--- config.mk ---
export PLATFORM = asap7
export DESIGN_NAME = and_gate_monitor_flat
export DESIGN_NICKNAME = d
export VERILOG_FILES = /design/src/rtl/and_gate_monitor_if.sv /design/src/rtl/and_gate_monitor.sv /design/src/flat_wrapper.sv
export SDC_FILE = /design/constraint.sdc
export NUM_CORES = 1
export LEC_CHECK = 0
export ABC_AREA = 1
export BUFFER_PORTS_ARGS = -buffer_cell BUFx4_ASAP7_75t_R
export CAP_MARGIN = 40
export CORE_MARGIN = 1.5
export CORE_UTILIZATION = 39
export CORNER = BC
export CTS_CLUSTER_DIAMETER = 5
export DETAILED_ROUTE_END_ITERATION = 8
export PLACE_DENSITY = 0.71
export SYNTH_ARGS = -nofsm -noshare
export SYNTH_HDL_FRONTEND = slang
export SYNTH_SLANG_ARGS = --single-unit
export TNS_END_PERCENT = 5
--- constraint.sdc ---
# times in ps, capacitances in fF
create_clock -name clk -period 240 [get_ports clk]
set_input_delay 48 -clock clk [delete_from_list [all_inputs] [get_ports clk]]
set_output_delay 48 -clock clk [all_outputs]
set_load 3 [all_outputs]
--- src/rtl/and_gate_monitor_if.sv ---
// Observation bundle between a stimulus driver (master) and the AND-datapath monitor (slave).
// The master drives start/a/b/q; the monitor returns status, counters and first-error capture.
interface and_gate_monitor_if #(
  parameter int CNT_W = 8
);
  logic             start;
  logic             a;
  logic             b;
  logic             q;
  logic             busy;
  logic             done;
  logic             pass;
  logic [CNT_W-1:0] chk_cnt;
  logic [CNT_W-1:0] err_cnt;
  logic [2:0]       first_err_vec;
  logic [CNT_W-1:0] first_err_idx;
  logic [3:0]       cov;

  modport master (
    output start, a, b, q,
    input  busy, done, pass, chk_cnt, err_cnt, first_err_vec, first_err_idx, cov
  );

  modport slave (
    input  start, a, b, q,
    output busy, done, pass, chk_cnt, err_cnt, first_err_vec, first_err_idx, cov
  );
endinterface

--- src/rtl/and_gate_monitor.sv ---
// Checks q against a & b for SAMPLE_N cycles per run; reports pass, counts and first failing vector.
// Define MON_COV_EN to track {a,b} coverage and require full coverage for pass.
module and_gate_monitor #(
  parameter int SAMPLE_N = 16,
  parameter int CNT_W    = 8
) (
  input logic               clk,
  input logic               reset,
  and_gate_monitor_if.slave mon
);

  typedef enum logic [1:0] {
    IDLE = 2'd0,
    RUN  = 2'd1,
    DONE = 2'd2
  } state_t;

  localparam logic [CNT_W-1:0] LAST_IDX = CNT_W'(SAMPLE_N - 1);
  localparam logic [CNT_W-1:0] SAT_MAX  = {CNT_W{1'b1}};

  state_t           state_q, state_d;
  logic [CNT_W-1:0] chk_q, chk_d;
  logic [CNT_W-1:0] err_q, err_d;
  logic [2:0]       fvec_q, fvec_d;
  logic [CNT_W-1:0] fidx_q, fidx_d;
  logic             mismatch;
  logic             cov_ok;

  // Case inequality so an X or Z on q is flagged in simulation.
  assign mismatch = (mon.q !== (mon.a & mon.b));

`ifdef MON_COV_EN
  logic [3:0] cov_q, cov_d;
  assign cov_ok  = (cov_q == 4'b1111);
  assign mon.cov = cov_q;
`else
  assign cov_ok  = 1'b1;
  assign mon.cov = 4'b0000;
`endif

  always_comb begin
    state_d = state_q;
    chk_d   = chk_q;
    err_d   = err_q;
    fvec_d  = fvec_q;
    fidx_d  = fidx_q;
`ifdef MON_COV_EN
    cov_d   = cov_q;
`endif
    case (state_q)
      IDLE, DONE: begin
        if (mon.start) begin
          state_d = RUN;
          chk_d   = '0;
          err_d   = '0;
          fvec_d  = '0;
          fidx_d  = '0;
`ifdef MON_COV_EN
          cov_d   = '0;
`endif
        end
      end
      RUN: begin
        chk_d = chk_q + 1'b1;
        if (mismatch) begin
          if (err_q != SAT_MAX) err_d = err_q + 1'b1;
          // err_q only leaves zero on a mismatch and never wraps, so zero marks the first one.
          if (err_q == '0) begin
            fvec_d = {mon.a, mon.b, mon.q};
            fidx_d = chk_q;
          end
        end
`ifdef MON_COV_EN
        cov_d = cov_q | (4'b0001 << {mon.a, mon.b});
`endif
        if (chk_q == LAST_IDX) state_d = DONE;
      end
      default: state_d = IDLE;
    endcase
  end

  always_ff @(posedge clk) begin
    if (reset) begin
      state_q <= IDLE;
      chk_q   <= '0;
      err_q   <= '0;
      fvec_q  <= '0;
      fidx_q  <= '0;
`ifdef MON_COV_EN
      cov_q   <= '0;
`endif
    end else begin
      state_q <= state_d;
      chk_q   <= chk_d;
      err_q   <= err_d;
      fvec_q  <= fvec_d;
      fidx_q  <= fidx_d;
`ifdef MON_COV_EN
      cov_q   <= cov_d;
`endif
    end
  end

  assign mon.busy          = (state_q == RUN);
  assign mon.done          = (state_q == DONE);
  assign mon.pass          = (state_q == DONE) && (err_q == '0) && cov_ok;
  assign mon.chk_cnt       = chk_q;
  assign mon.err_cnt       = err_q;
  assign mon.first_err_vec = fvec_q;
  assign mon.first_err_idx = fidx_q;

endmodule

--- src/flat_wrapper.sv ---
// flat-port wrapper written by rule: the top's interface ports become plain ports
module and_gate_monitor_flat 
#(
  parameter int SAMPLE_N = 16,
  parameter int CNT_W    = 8
)
  (clk, reset, mon_start, mon_a, mon_b, mon_q, mon_busy, mon_done, mon_pass, mon_chk_cnt, mon_err_cnt, mon_first_err_vec, mon_first_err_idx, mon_cov);
  and_gate_monitor_if #(.CNT_W(CNT_W)) mon_i ();
  input logic clk;
  input logic reset;
  input wire logic [$bits(mon_i.start)-1:0] mon_start;
  input wire logic [$bits(mon_i.a)-1:0] mon_a;
  input wire logic [$bits(mon_i.b)-1:0] mon_b;
  input wire logic [$bits(mon_i.q)-1:0] mon_q;
  output wire logic [$bits(mon_i.busy)-1:0] mon_busy;
  output wire logic [$bits(mon_i.done)-1:0] mon_done;
  output wire logic [$bits(mon_i.pass)-1:0] mon_pass;
  output wire logic [$bits(mon_i.chk_cnt)-1:0] mon_chk_cnt;
  output wire logic [$bits(mon_i.err_cnt)-1:0] mon_err_cnt;
  output wire logic [$bits(mon_i.first_err_vec)-1:0] mon_first_err_vec;
  output wire logic [$bits(mon_i.first_err_idx)-1:0] mon_first_err_idx;
  output wire logic [$bits(mon_i.cov)-1:0] mon_cov;
  assign mon_i.start = mon_start;
  assign mon_i.a = mon_a;
  assign mon_i.b = mon_b;
  assign mon_i.q = mon_q;
  assign mon_busy = mon_i.busy;
  assign mon_done = mon_i.done;
  assign mon_pass = mon_i.pass;
  assign mon_chk_cnt = mon_i.chk_cnt;
  assign mon_err_cnt = mon_i.err_cnt;
  assign mon_first_err_vec = mon_i.first_err_vec;
  assign mon_first_err_idx = mon_i.first_err_idx;
  assign mon_cov = mon_i.cov;
  and_gate_monitor #(.SAMPLE_N(SAMPLE_N), .CNT_W(CNT_W)) u_core (.clk(clk), .reset(reset), .mon(mon_i));
endmodule
Word level (Yosys, flattened, before mapping):

Cells that the tools add are included.

* bitwise operators: 1
* reduce and logical (&&, ||, !) cells: 9
* muxes and demuxes: 15
* $add $sub $neg: 2
* equal/unequal tests: 10

Operators by type and width (count)
* 8-bit case mux with 2 select lines: 3
* 8-bit two-way mux: 5
* 8-bit by 1-bit adder with 8-bit output, second input constant: 2
* 3-bit two-way mux: 3
* 8-bit by 4-bit equality test with 1-bit output, second input constant: 1
* 8-bit logical NOT: 1
* 2-bit by 1-bit != test with 1-bit output, second input constant: 4
* 8-bit != test, second input constant: 1
* 4-bit AND reduction: 2
* 3-bit case mux with 2 select lines: 1
* 2-bit two-way mux: 2
* 2-bit case mux with 2 select lines: 1
* 2-bit AND reduction: 2
* 2-bit by 1-bit equality test with 1-bit output, second input constant: 1
* 2-bit equality test, second input constant: 1
* 2-bit logical NOT: 1
* 2-bit != test, second input constant: 1
* 2-bit nonzero test: 1
* 2-bit OR reduction: 1
* 1-bit AND: 1
* 1-bit logical AND: 1
* 1-bit case inequality test: 1

* input port bits: 6
* output and inout bits: 34
* register bits after elaboration: 29
* word-level logic and storage cells: 42

Depth between registers and ports, before layout:

Gate-level depths: netlist of run 1.

* depth after elaboration: 4
* depth in mapped cells: 8
* gate-level depth less buffers: 8

Worst setup path after synthesis of run 1:

No wires, ideal clock.

* path type: reg2reg
* from: register u_core.state_q[1]
* to: register u_core.err_q[5] (netlist: u_core.mon.err_cnt[5])
* cell stages (with the launch flop): 9
* path buffers: 0
* setup time: 15.3 ps
* arrival: 170.8 ps
* clock period less this slack: 186.2 ps
* required time: 224.7 ps
* setup slack: 53.8 ps
* path through: DFFHQNx1 -> INVx3 -> NOR2x2 -> NOR2x2 -> INVx2 -> OAI21x1 -> NOR2x2 -> AOI21x1 -> NOR2x2

* cells in the longest elaborated chain, start to end: 4
* elaborated cells on any way between the ends: 10
* classes of those cells: eq/ne: 5; mux: 1; reduce/logical: 4

RTL lines
* from (decl): line and_gate_monitor.sv:21 `state_t state_q, state_d;`
* from (signal assigned): line and_gate_monitor.sv:93 `state_q <= state_d;`
* 2-bit equality test / 2-bit logical NOT (equally long branches): line and_gate_monitor.sv:50 `case (state_q)`
* 2-bit OR reduction: line and_gate_monitor.sv:50
* 2-bit != test (no source line) / 2-bit nonzero test (equally long branches)
* 4-bit AND reduction (no source line)
* to (signal assigned): line and_gate_monitor.sv:95 `err_q <= err_d;`
* to (decl): line and_gate_monitor.sv:23 `logic [CNT_W-1:0] err_q, err_d;`

Parallel ways exist; a longest one is shown, timed or not.
A chain may end at the register's enable or synchronous reset.

Worst setup path after layout of run 1:

* from: register u_core.state_q[1]
* to: output port mon_pass

* cells in the longest elaborated chain, start to end: 2

RTL lines
* 2-bit equality test: line and_gate_monitor.sv:106 `assign mon.pass = (state_q == DONE) && (err_q == '0) && cov_ok;`
* 1-bit logical AND: line and_gate_monitor.sv:106
* to (decl): line flat_wrapper.sv:17 `output wire logic [$bits(mon_i.pass)-1:0] mon_pass;`

No other way between the ends.

==> flow_metrics.env, run 1 <==
export IMPL_place_inst=323
export IMPL_ant_nets=0
export IMPL_dp_slack_ps=37.8
export IMPL_h_tree_depth=2
export IMPL_syn_cell_area_um2=27.7
export IMPL_pwr_share_comb=0.233
export IMPL_synthToLayoutAreaGrowth_pct=19.8
export IMPL_cts_sinks=29
export IMPL_die_w_um=11.4
export IMPL_ios=40
export IMPL_synthFlopType="DFFHQNx1"
export IMPL_drive_gt1_frac=0.277
export IMPL_rsz0062_at_grt="no"
export IMPL_worst_clock_skew_ps=3.18
export IMPL_drcViolationCount=0
export IMPL_synthCells=232
export IMPL_p_int_uw=261
export IMPL_setup_viol=0
export IMPL_cp_arrival_ps=172
export IMPL_min_period_ps=220
export IMPL_p_leak_nw=20.6
export IMPL_start_util=0.409
export IMPL_max_slew_margin=0.730
export IMPL_fp_dieArea_um2=131
export IMPL_hold_viol=0
export IMPL_diodes=0
export IMPL_gp_congestion=0.520
export IMPL_stdcell_count=331
export IMPL_grt_max_degree=22
export IMPL_place_hpwl_um=427
export IMPL_yosysWarnings=1
export IMPL_first_global_vias=1870
export IMPL_drt_iter0_drc=23
export IMPL_cts_hold_buf=0
export IMPL_avgRoutedWirePerCell_um=1.61
export IMPL_endpoint_kind="output pin"
export IMPL_multi_input_area_um2=16.2
export IMPL_cts_tree="built"
export IMPL_tightest_slew_ps=86.3
export IMPL_worst_path_max_fanout=13
export IMPL_max_freq_ghz=4.55
export IMPL_synthTopCellsByArea="DFFHQNx1, AOI21x1, OAI21x1"
export IMPL_postCtsSetupBuffers=0
export IMPL_switchingPower_uw=134
export IMPL_finalNetCount=276
export IMPL_ys_types=27
export IMPL_p_sw_frac=0.339
export IMPL_start_kind="register"
export IMPL_ys_async_sr_fraction=0
export IMPL_fp_row_count=30
export IMPL_drt_vias_per_instance=5.82
export IMPL_power_frac_seq=0.481
export IMPL_power_frac_clock=0.287
export IMPL_io_buffers=35
export IMPL_vias=1926
export IMPL_overflow=0
export IMPL_critPathKind="register to output pin"
export IMPL_coreArea_um2=67.8
export IMPL_status="finished, final reports clean"
export IMPL_synth_area_leader_cell="DFFHQNx1"
export IMPL_irDropWorstVdd_uv=2600
export IMPL_utilization=0.490
export IMPL_ys_seq_area_frac=0.305
export IMPL_clk_pin_slew_ps=22
export IMPL_tns_ps=0
export IMPL_track_usage=0.0518
export IMPL_slew_viol_final=0
export IMPL_period_share=0.916
export IMPL_grt_pass1_wl_um=894
export IMPL_seqCellArea_um2=8.46
export IMPL_dr_pass1_iters=2
export IMPL_synth_area_per_cell_um2=0.119
export IMPL_clk_latency_ps=37
export IMPL_cts_made_buffers=5
export IMPL_synth_top_area_share=0.305
export IMPL_cap_violations=0
export IMPL_ys_ff_latch=29
export IMPL_min_path_type="input port to register"
export IMPL_required_ps=192
export IMPL_pwr_density_cell_mw_per_mm2=11900
export IMPL_setup_ws_ps=20.1
export IMPL_cts_root_buffer="BUFx2"
export IMPL_fp_dieH_um=11.4
export IMPL_cts_resized=0
export IMPL_nFillCells=382
export IMPL_wirelength_um=534
export IMPL_cts_buffer_depth=2
-- placed cells by master, fill, tap and decap left out, drive strengths merged --
master / n
BUF: 48
INV: 43
DFFHQN: 29
AOI21: 23
NOR2: 23
OAI21: 22
NAND2: 19
AND3: 17
NAND3: 12
AND2: 9
AO21: 7
TIELO: 4
OA21: 3
NOR3: 2
AND4: 2
AOI22: 2
AND5: 1
XOR2: 1
OR2: 1
OR3: 1
OAI22: 1
AOI211: 1
-- routing by layer --
layer / routed length (µm) / vias up / GRT usage / part of all wire
M7: 0 / - / 0 / 0
M6: 0 / 0 / 0 / 0
M5: 22 / 0 / 0.0191 / 0.041
M4: 39 / 27 / 0.0188 / 0.073
M3: 256 / 79 / 0.102 / 0.48
M2: 216 / 1007 / 0.113 / 0.40
M1: - / 813 / - / -
-- cell usage after synthesis, types with 2 or more instances --
library cell	count
OAI21x1	22
INVx1	40
AND4x1	2
NOR2x1	13
OA21x2	3
NAND2x1	19
NAND3x1	12
BUFx4f	2
AOI21x1	23
NOR3x1	2
AOI22x1	2
AND3x1	17
BUFx2	10
AND2x2	9
AO21x1	7
NOR2x2	10
DFFHQNx1	29
-- worst paths after layout --
path                            slack [ps]                   from  cells past startpoint                    end
worst max-delay path                    20      u_core.state_q[1]                      4               mon_pass
worst max register to register          37      u_core.state_q[0]                      6  u_core.mon.err_cnt[5]
worst min register to register          39  u_core.mon.err_cnt[7]                      1  u_core.mon.err_cnt[7]
worst min-delay path                    34                  reset                      2      u_core.state_q[0]
-- power groups by stage --
stage	Clock [mW]	Sequential [mW]	Combinational (mW)
after floorplan	0	0.197	0.0789
after global placement	0	0.197	0.0920
after detailed placement	0	0.197	0.0923
after CTS	0.114	0.189	0.0925
after global routing	0.120	0.190	0.0961
final	0.113	0.189	0.0918
-- sequential cells by signal (all words and copies together) (netlist names) --
| register | flops |
|---|---|
| u_core.mon.first_err_vec | 3 |
| u_core.state_q | 2 |
| u_core.mon.first_err_idx | 8 |
| u_core.mon.err_cnt | 8 |
| u_core.mon.chk_cnt | 8 |
-- logic make-up (layout without fill, tap and decap cells) --
kind of cell,Yosys count,in the layout,synth area share
AO/OA/AOI/OAI,59,59,0.245
XOR/XNOR,1,1,0.00579
buffers and inverters,55,91,0.108
flip-flops,29,29,0.305
other,1,4,0.00158
AND/OR/NAND/NOR,87,87,0.335
-- worst max-delay path: stages, from the launching register on --
cell	delay (ps)
DFFHQNx1	46
BUFx3	24
NOR2x1	14
AND5x1	27
BUFx4	20
-- final cells by class --
type,instances,share of cell area
Clock inverter,1,0.00220
Tap cell,60,0.0527
Sequential cell,29,0.255
Tie cell,4,0.00527
Inverter,42,0.0567
Multi-Input combinational cell,147,0.488
Timing Repair Buffer,41,0.123
Clock buffer,7,0.0167
-- stage by stage --
| stage | power (mW) | hold slack [ps] | cell area (µm²) |
|---|---|---|---|
| after floorplan | 0.275 | 36.8 | 27.8 |
| after global placement | 0.289 | 38.5 | 32.6 |
| after detailed placement | 0.289 | 39.0 | 32.6 |
| after CTS | 0.396 | 34.1 | 33.2 |
| after global routing | 0.405 | 33.8 | 33.2 |
| final | 0.394 | 34.2 | 33.2 |
Note: power is estimated with default switching activity, not from simulation.
==> run 2: changes to the inputs <==
--- a/config.mk
+++ b/config.mk
@@ -7,13 +7,12 @@
 export LEC_CHECK = 0
 export ABC_AREA = 1
 export BUFFER_PORTS_ARGS = -buffer_cell BUFx4_ASAP7_75t_R
-export CAP_MARGIN = 40
 export CORE_MARGIN = 1.5
-export CORE_UTILIZATION = 39
+export CORE_UTILIZATION = 50
 export CORNER = BC
 export CTS_CLUSTER_DIAMETER = 5
 export DETAILED_ROUTE_END_ITERATION = 8
-export PLACE_DENSITY = 0.71
+export PLACE_DENSITY = 0.84
 export SYNTH_ARGS = -nofsm -noshare
 export SYNTH_HDL_FRONTEND = slang
 export SYNTH_SLANG_ARGS = --single-unit
==> run 2 against run 1 <==
  * Fmax increased by 0.30%
  * Largest cell class unchanged
  * Final cell count decreased by 2.1%
  * Setup slack improved by 0.66 ps
  * Flip-flop and latch count unchanged
==> flow_metrics.env, run 2 (synthesis gave the netlist of run 1 again) <==
export IMPL_required_ps=192
export IMPL_io_buffers=35
export IMPL_cap_violations=0
export IMPL_cts_made_buffers=5
export IMPL_stdcell_count=324
export IMPL_start_kind="register"
export IMPL_tightest_slew_ps=87.5
export IMPL_start_util=0.514
export IMPL_slew_viol_final=0
export IMPL_overflow=0
export IMPL_power_uw=490
export IMPL_cts_hold_buf=0
export IMPL_pwr_density_cell_mw_per_mm2=14600
export IMPL_drive_gt1_frac=0.274
export IMPL_track_usage=0.0578
export IMPL_grt_pass1_wl_um=832
export IMPL_max_slew_margin=0.727
export IMPL_postCtsSetupBuffers=0
export IMPL_cp_cell_sequence="BUFx3 > NOR2x1 > AND5x1 > BUFx4"
export IMPL_setup_viol=0
export IMPL_reg2reg_from="u_core.state_q[0]"
export IMPL_hold_path_end="u_core.state_q[0]"
export IMPL_wirelength_um=501
export IMPL_whs_ps=35.4
export IMPL_cpPeakStageDelay_ps=45
export IMPL_fp_dieH_um=10.4
export IMPL_synthToLayoutAreaGrowth_pct=21.2
export IMPL_die_w_um=10.4
export IMPL_max_freq_ghz=4.56
export IMPL_period_share=0.914
export IMPL_utilization=0.623
export IMPL_worst_path_buf_inv=2
export IMPL_drt_vias_per_instance=5.99
export IMPL_diodes=0
export IMPL_grt_max_degree=22
export IMPL_dr_pass1_iters=3
export IMPL_h_tree_depth=2
export IMPL_drt_iter0_drc=25
export IMPL_fp_row_count=27
export IMPL_first_global_vias=1858
export IMPL_min_path_type="input port to register"
export IMPL_critPathKind="register to output pin"
export IMPL_crit_reg2reg_capture="u_core.mon.err_cnt[4]"
export IMPL_cts_sinks=29
export IMPL_ant_nets=0
export IMPL_clk_pin_slew_ps=22
export IMPL_worst_clock_skew_ps=3.14
export IMPL_clk_latency_ps=38
export IMPL_cts_root_buffer="BUFx2"
export IMPL_vias=1942
export IMPL_holdPathStages=2
export IMPL_reg2reg_depth=7
export IMPL_nFillCells=300
export IMPL_finalNetCount=275
export IMPL_ios=40
export IMPL_place_inst=316
export IMPL_fp_dieArea_um2=109
export IMPL_avgRoutedWirePerCell_um=1.55
export IMPL_final_common_cell="INVx1"
export IMPL_tns_ps=0
export IMPL_cts_tree="built"
export IMPL_rsz0062_at_grt="no"
export IMPL_gp_congestion=0.522
export IMPL_final_cell_mix="INVx1, BUFx4, DFFHQNx1, AOI21x1, OAI21x1"
export IMPL_coreArea_um2=53.9
export IMPL_drcViolationCount=0
export IMPL_worstHoldStart="reset"
export IMPL_p_leak_nw=21.3
export IMPL_cts_buffer_depth=2
export IMPL_irDropWorstVdd_uv=4060
export IMPL_worst_path_max_fanout=13
export IMPL_cp_arrival_ps=171
export IMPL_hold_viol=0
export IMPL_status="finished, final reports clean"
export IMPL_path_delay_family="buffers and inverters"
export IMPL_place_hpwl_um=397
export IMPL_slowest_stage="DFFHQNx1"
export IMPL_min_period_ps=219
export IMPL_endpoint_kind="output pin"
export IMPL_cts_resized=0
export IMPL_reg2reg_slack_ps=42
-- run 2: changes by cell type in the layout (fill, tap and decap cells not counted), sizes merged --
| cell | change |
|---|---|
| INV | -1 |
-- run 2: metal layers --
metal | routed length (µm) | share of wire | GRT usage | up-vias
M1 | - | - | - | 811
M7 | 0 | 0 | 0 | -
M4 | 39 | 0.078 | 0.0215 | 29
M3 | 246 | 0.49 | 0.114 | 85
M2 | 197 | 0.39 | 0.125 | 1017
M5 | 18 | 0.036 | 0.0204 | 0
M6 | 0 | 0 | 0 | 0
-- run 2: per-stage QoR --
stage / worst slack (ps) / cell area, µm²
global route: 14.5 / 33.6
detailed placement: 34.5 / 32.3
floorplan: 53.8 / 27.8
CTS: 20.4 / 33.6
global placement: 37.2 / 32.3
finish: 20.8 / 33.6
-- run 2: how the worst max path moves through the flow --
stage,start,endpoint,cells past startpoint
2_1_floorplan,u_core.state_q[1],u_core.mon.err_cnt[5],8
3_3_place_gp,mon_start,u_core.mon.first_err_idx[0],8
3_5_place_dp,mon_start,u_core.mon.first_err_idx[4],8
4_1_cts,u_core.state_q[1],mon_pass,4
5_1_grt,u_core.state_q[1],mon_pass,4
6_report,u_core.state_q[1],mon_pass,4
-- run 2: final cells by class --
type / instances / area [µm²] / area share
clock buffers: 8 / 1.27 / 0.0378
inverters: 42 / 1.88 / 0.0560
multi-input cells: 147 / 16.2 / 0.483
flip-flops and latches: 29 / 8.46 / 0.252
well taps: 54 / 1.57 / 0.0469
tie cells: 4 / 0.175 / 0.00521
repair buffers: 40 / 4.01 / 0.119
-- run 2: where the power goes --
group | internal [mW] | switching [mW]
sequential | 0.186 | 0.00370
combinational | 0.0283 | 0.0619
clock | 0.139 | 0.0711
total | 0.353 | 0.137
==> run 3: changes to the inputs <==
--- a/config.mk
+++ b/config.mk
@@ -8,11 +8,11 @@
 export ABC_AREA = 1
 export BUFFER_PORTS_ARGS = -buffer_cell BUFx4_ASAP7_75t_R
 export CORE_MARGIN = 1.5
-export CORE_UTILIZATION = 50
+export CORE_UTILIZATION = 55
 export CORNER = BC
 export CTS_CLUSTER_DIAMETER = 5
 export DETAILED_ROUTE_END_ITERATION = 8
-export PLACE_DENSITY = 0.84
+export PLACE_DENSITY = 0.9
 export SYNTH_ARGS = -nofsm -noshare
 export SYNTH_HDL_FRONTEND = slang
 export SYNTH_SLANG_ARGS = --single-unit
==> run 3 against run 2 <==
  * Clock skew grew 0.25 ps
  * Critical path depth did not move
  * Via count is 3.9% higher
  * Final cell count down 1.2%
  * Final area is 2.3% lower
  * Worst hold slack worse by 1.1 ps
  * Count of clock-buffer cells in the layout is 1 lower
  * Setup slack improved by 0.62 ps
  * Flip-flop and latch count did not move
  * Die area down 6.5%
  * Global-route usage up 0.76 points
  * First-iteration DRC count grew 16%
  * Critical path type unchanged
  * Critical endpoint unchanged
  * Largest power group is now sequential cells
==> flow_metrics.env, run 3 (synthesis gave the netlist of run 1 again) <==
export IMPL_final_common_cell="INVx1"
export IMPL_hold_viol=0
export IMPL_min_path_type="input port to register"
export IMPL_nFillCells=260
export IMPL_irDropWorstVdd_uv=3320
export IMPL_fp_dieH_um=10.1
export IMPL_holdPathStages=2
export IMPL_start_kind="register"
export IMPL_cp_cell_sequence="BUFx3 > NOR2x1 > AND5x1 > BUFx4"
export IMPL_worst_path_buf_inv=2
export IMPL_endpoint_kind="output pin"
export IMPL_place_inst=312
export IMPL_h_tree_depth=2
export IMPL_setup_ws_ps=21.4
export IMPL_cpPeakStageDelay_ps=46
export IMPL_whs_ps=34.3
export IMPL_cp_arrival_ps=171
export IMPL_tns_ps=0
export IMPL_startpoint="u_core.state_q[1]"
export IMPL_cts_sinks=29
export IMPL_p_sw_frac=0.338
export IMPL_diodes=0
export IMPL_vias=2017
export IMPL_setup_viol=0
export IMPL_power_frac_seq=0.483
export IMPL_finalNetCount=275
export IMPL_cap_violations=0
export IMPL_p_int_uw=259
export IMPL_fp_dieArea_um2=102
export IMPL_max_freq_ghz=4.57
export IMPL_cts_made_buffers=5
export IMPL_ios=40
export IMPL_power_frac_clock=0.287
export IMPL_slew_viol_final=0
export IMPL_slowest_stage="DFFHQNx1"
export IMPL_grt_max_degree=22
export IMPL_rsz0062_at_grt="no"
export IMPL_worst_clock_skew_ps=3.39
export IMPL_period_share=0.911
export IMPL_m3WireLength_um=242
export IMPL_cts_buffer_depth=2
export IMPL_p_leak_nw=20.6
export IMPL_fp_row_count=25
export IMPL_stdcell_count=320
export IMPL_switchingPower_uw=133
export IMPL_cts_hold_buf=0
export IMPL_first_global_vias=1905
export IMPL_grt_pass1_wl_um=856
export IMPL_m2_length_um=180
export IMPL_cts_root_buffer="BUFx2"
export IMPL_pwr_density_cell_mw_per_mm2=11900
export IMPL_cts_tree="built"
export IMPL_start_util=0.580
export IMPL_ant_nets=0
export IMPL_avgRoutedWirePerCell_um=1.55
export IMPL_m4_length_um=52
export IMPL_worstHoldStart="reset"
export IMPL_io_buffers=35
export IMPL_place_hpwl_um=395
export IMPL_coreArea_um2=47.7
export IMPL_drt_iter0_drc=29
export IMPL_dr_pass1_iters=2
export IMPL_final_cell_mix="INVx1, BUFx4, DFFHQNx1, AOI21x1, OAI21x1"
export IMPL_synthToLayoutAreaGrowth_pct=18.5
export IMPL_track_usage=0.0654
export IMPL_drt_vias_per_instance=6.30
export IMPL_drive_gt1_frac=0.274
export IMPL_overflow=0
export IMPL_max_slew_margin=0.725
export IMPL_cts_resized=0
export IMPL_worst_path_max_fanout=13
export IMPL_reg2reg_depth=7
export IMPL_drcViolationCount=0
export IMPL_min_period_ps=219
export IMPL_path_delay_family="buffers and inverters"
export IMPL_postCtsSetupBuffers=0
export IMPL_wirelength_um=497
export IMPL_required_ps=192
export IMPL_cp_num_cells=4
export IMPL_clk_pin_slew_ps=22
export IMPL_critPathKind="register to output pin"
export IMPL_pwr_share_comb=0.230
export IMPL_gp_congestion=0.506
export IMPL_reg2reg_from="u_core.state_q[0]"
export IMPL_dp_slack_ps=36.2
export IMPL_status="finished, final reports clean"
export IMPL_die_w_um=10.1
export IMPL_tightest_slew_ps=88.0
export IMPL_clk_latency_ps=37
-- run 3: path summary, 6_finish.rpt --
path,to,slack (ps)
worst max-delay path,mon_pass,21
worst min-delay path,u_core.mon.err_cnt[4],34
worst max register to register,u_core.mon.first_err_vec[1],40
worst min register to register,u_core.mon.err_cnt[7],39
-- run 3: per-layer routing --
metal / vias up / global-route usage / part of all wire
M4: 28 / 0.0274 / 0.10
M3: 127 / 0.126 / 0.49
M1: 811 / - / -
M7: - / 0 / 0
M2: 1051 / 0.142 / 0.36
M6: 0 / 0 / 0
M5: 0 / 0.0229 / 0.044
-- run 3: power by group through the flow --
| stage | Combinational [mW] | Clock (mW) | Sequential [mW] |
|---|---|---|---|
| 5_1_grt | 0.0943 | 0.119 | 0.190 |
| 3_3_place_gp | 0.0897 | 0 | 0.197 |
| 3_5_place_dp | 0.0903 | 0 | 0.197 |
| 6_report | 0.0902 | 0.112 | 0.190 |
| 4_1_cts | 0.0905 | 0.113 | 0.190 |
| 2_1_floorplan | 0.0789 | 0 | 0.197 |
-- run 3: worst reg2reg max path: stages, from the launching register on --
cell and delay (ps):
DFFHQNx1 52, NOR2x2 35, NOR2x2 23, INVx2 8, OAI21x1 14, BUFx3 33
OAI21x1 13, AOI21x1 10
-- run 3: cell type report --
type                       instances  area [µm²]  share of cell area
clock buffer                       7       0.554              0.0169
clock inverter                     1      0.0729             0.00222
inverter                          42        1.88              0.0573
multi-input combinational        147        16.2               0.494
sequential                        29        8.46               0.258
tap                               50        1.46              0.0444
tie                                4       0.175             0.00533
timing repair buffer              40        4.01               0.122
-- run 3: stage by stage --
stage               area [µm²]   util  power [mW]
finish                    32.8  0.687       0.392
global route              32.8  0.687       0.403
CTS                       32.8  0.687       0.393
detailed placement        32.2  0.674       0.287
global placement          32.2  0.674       0.287
floorplan                 27.8      -       0.275
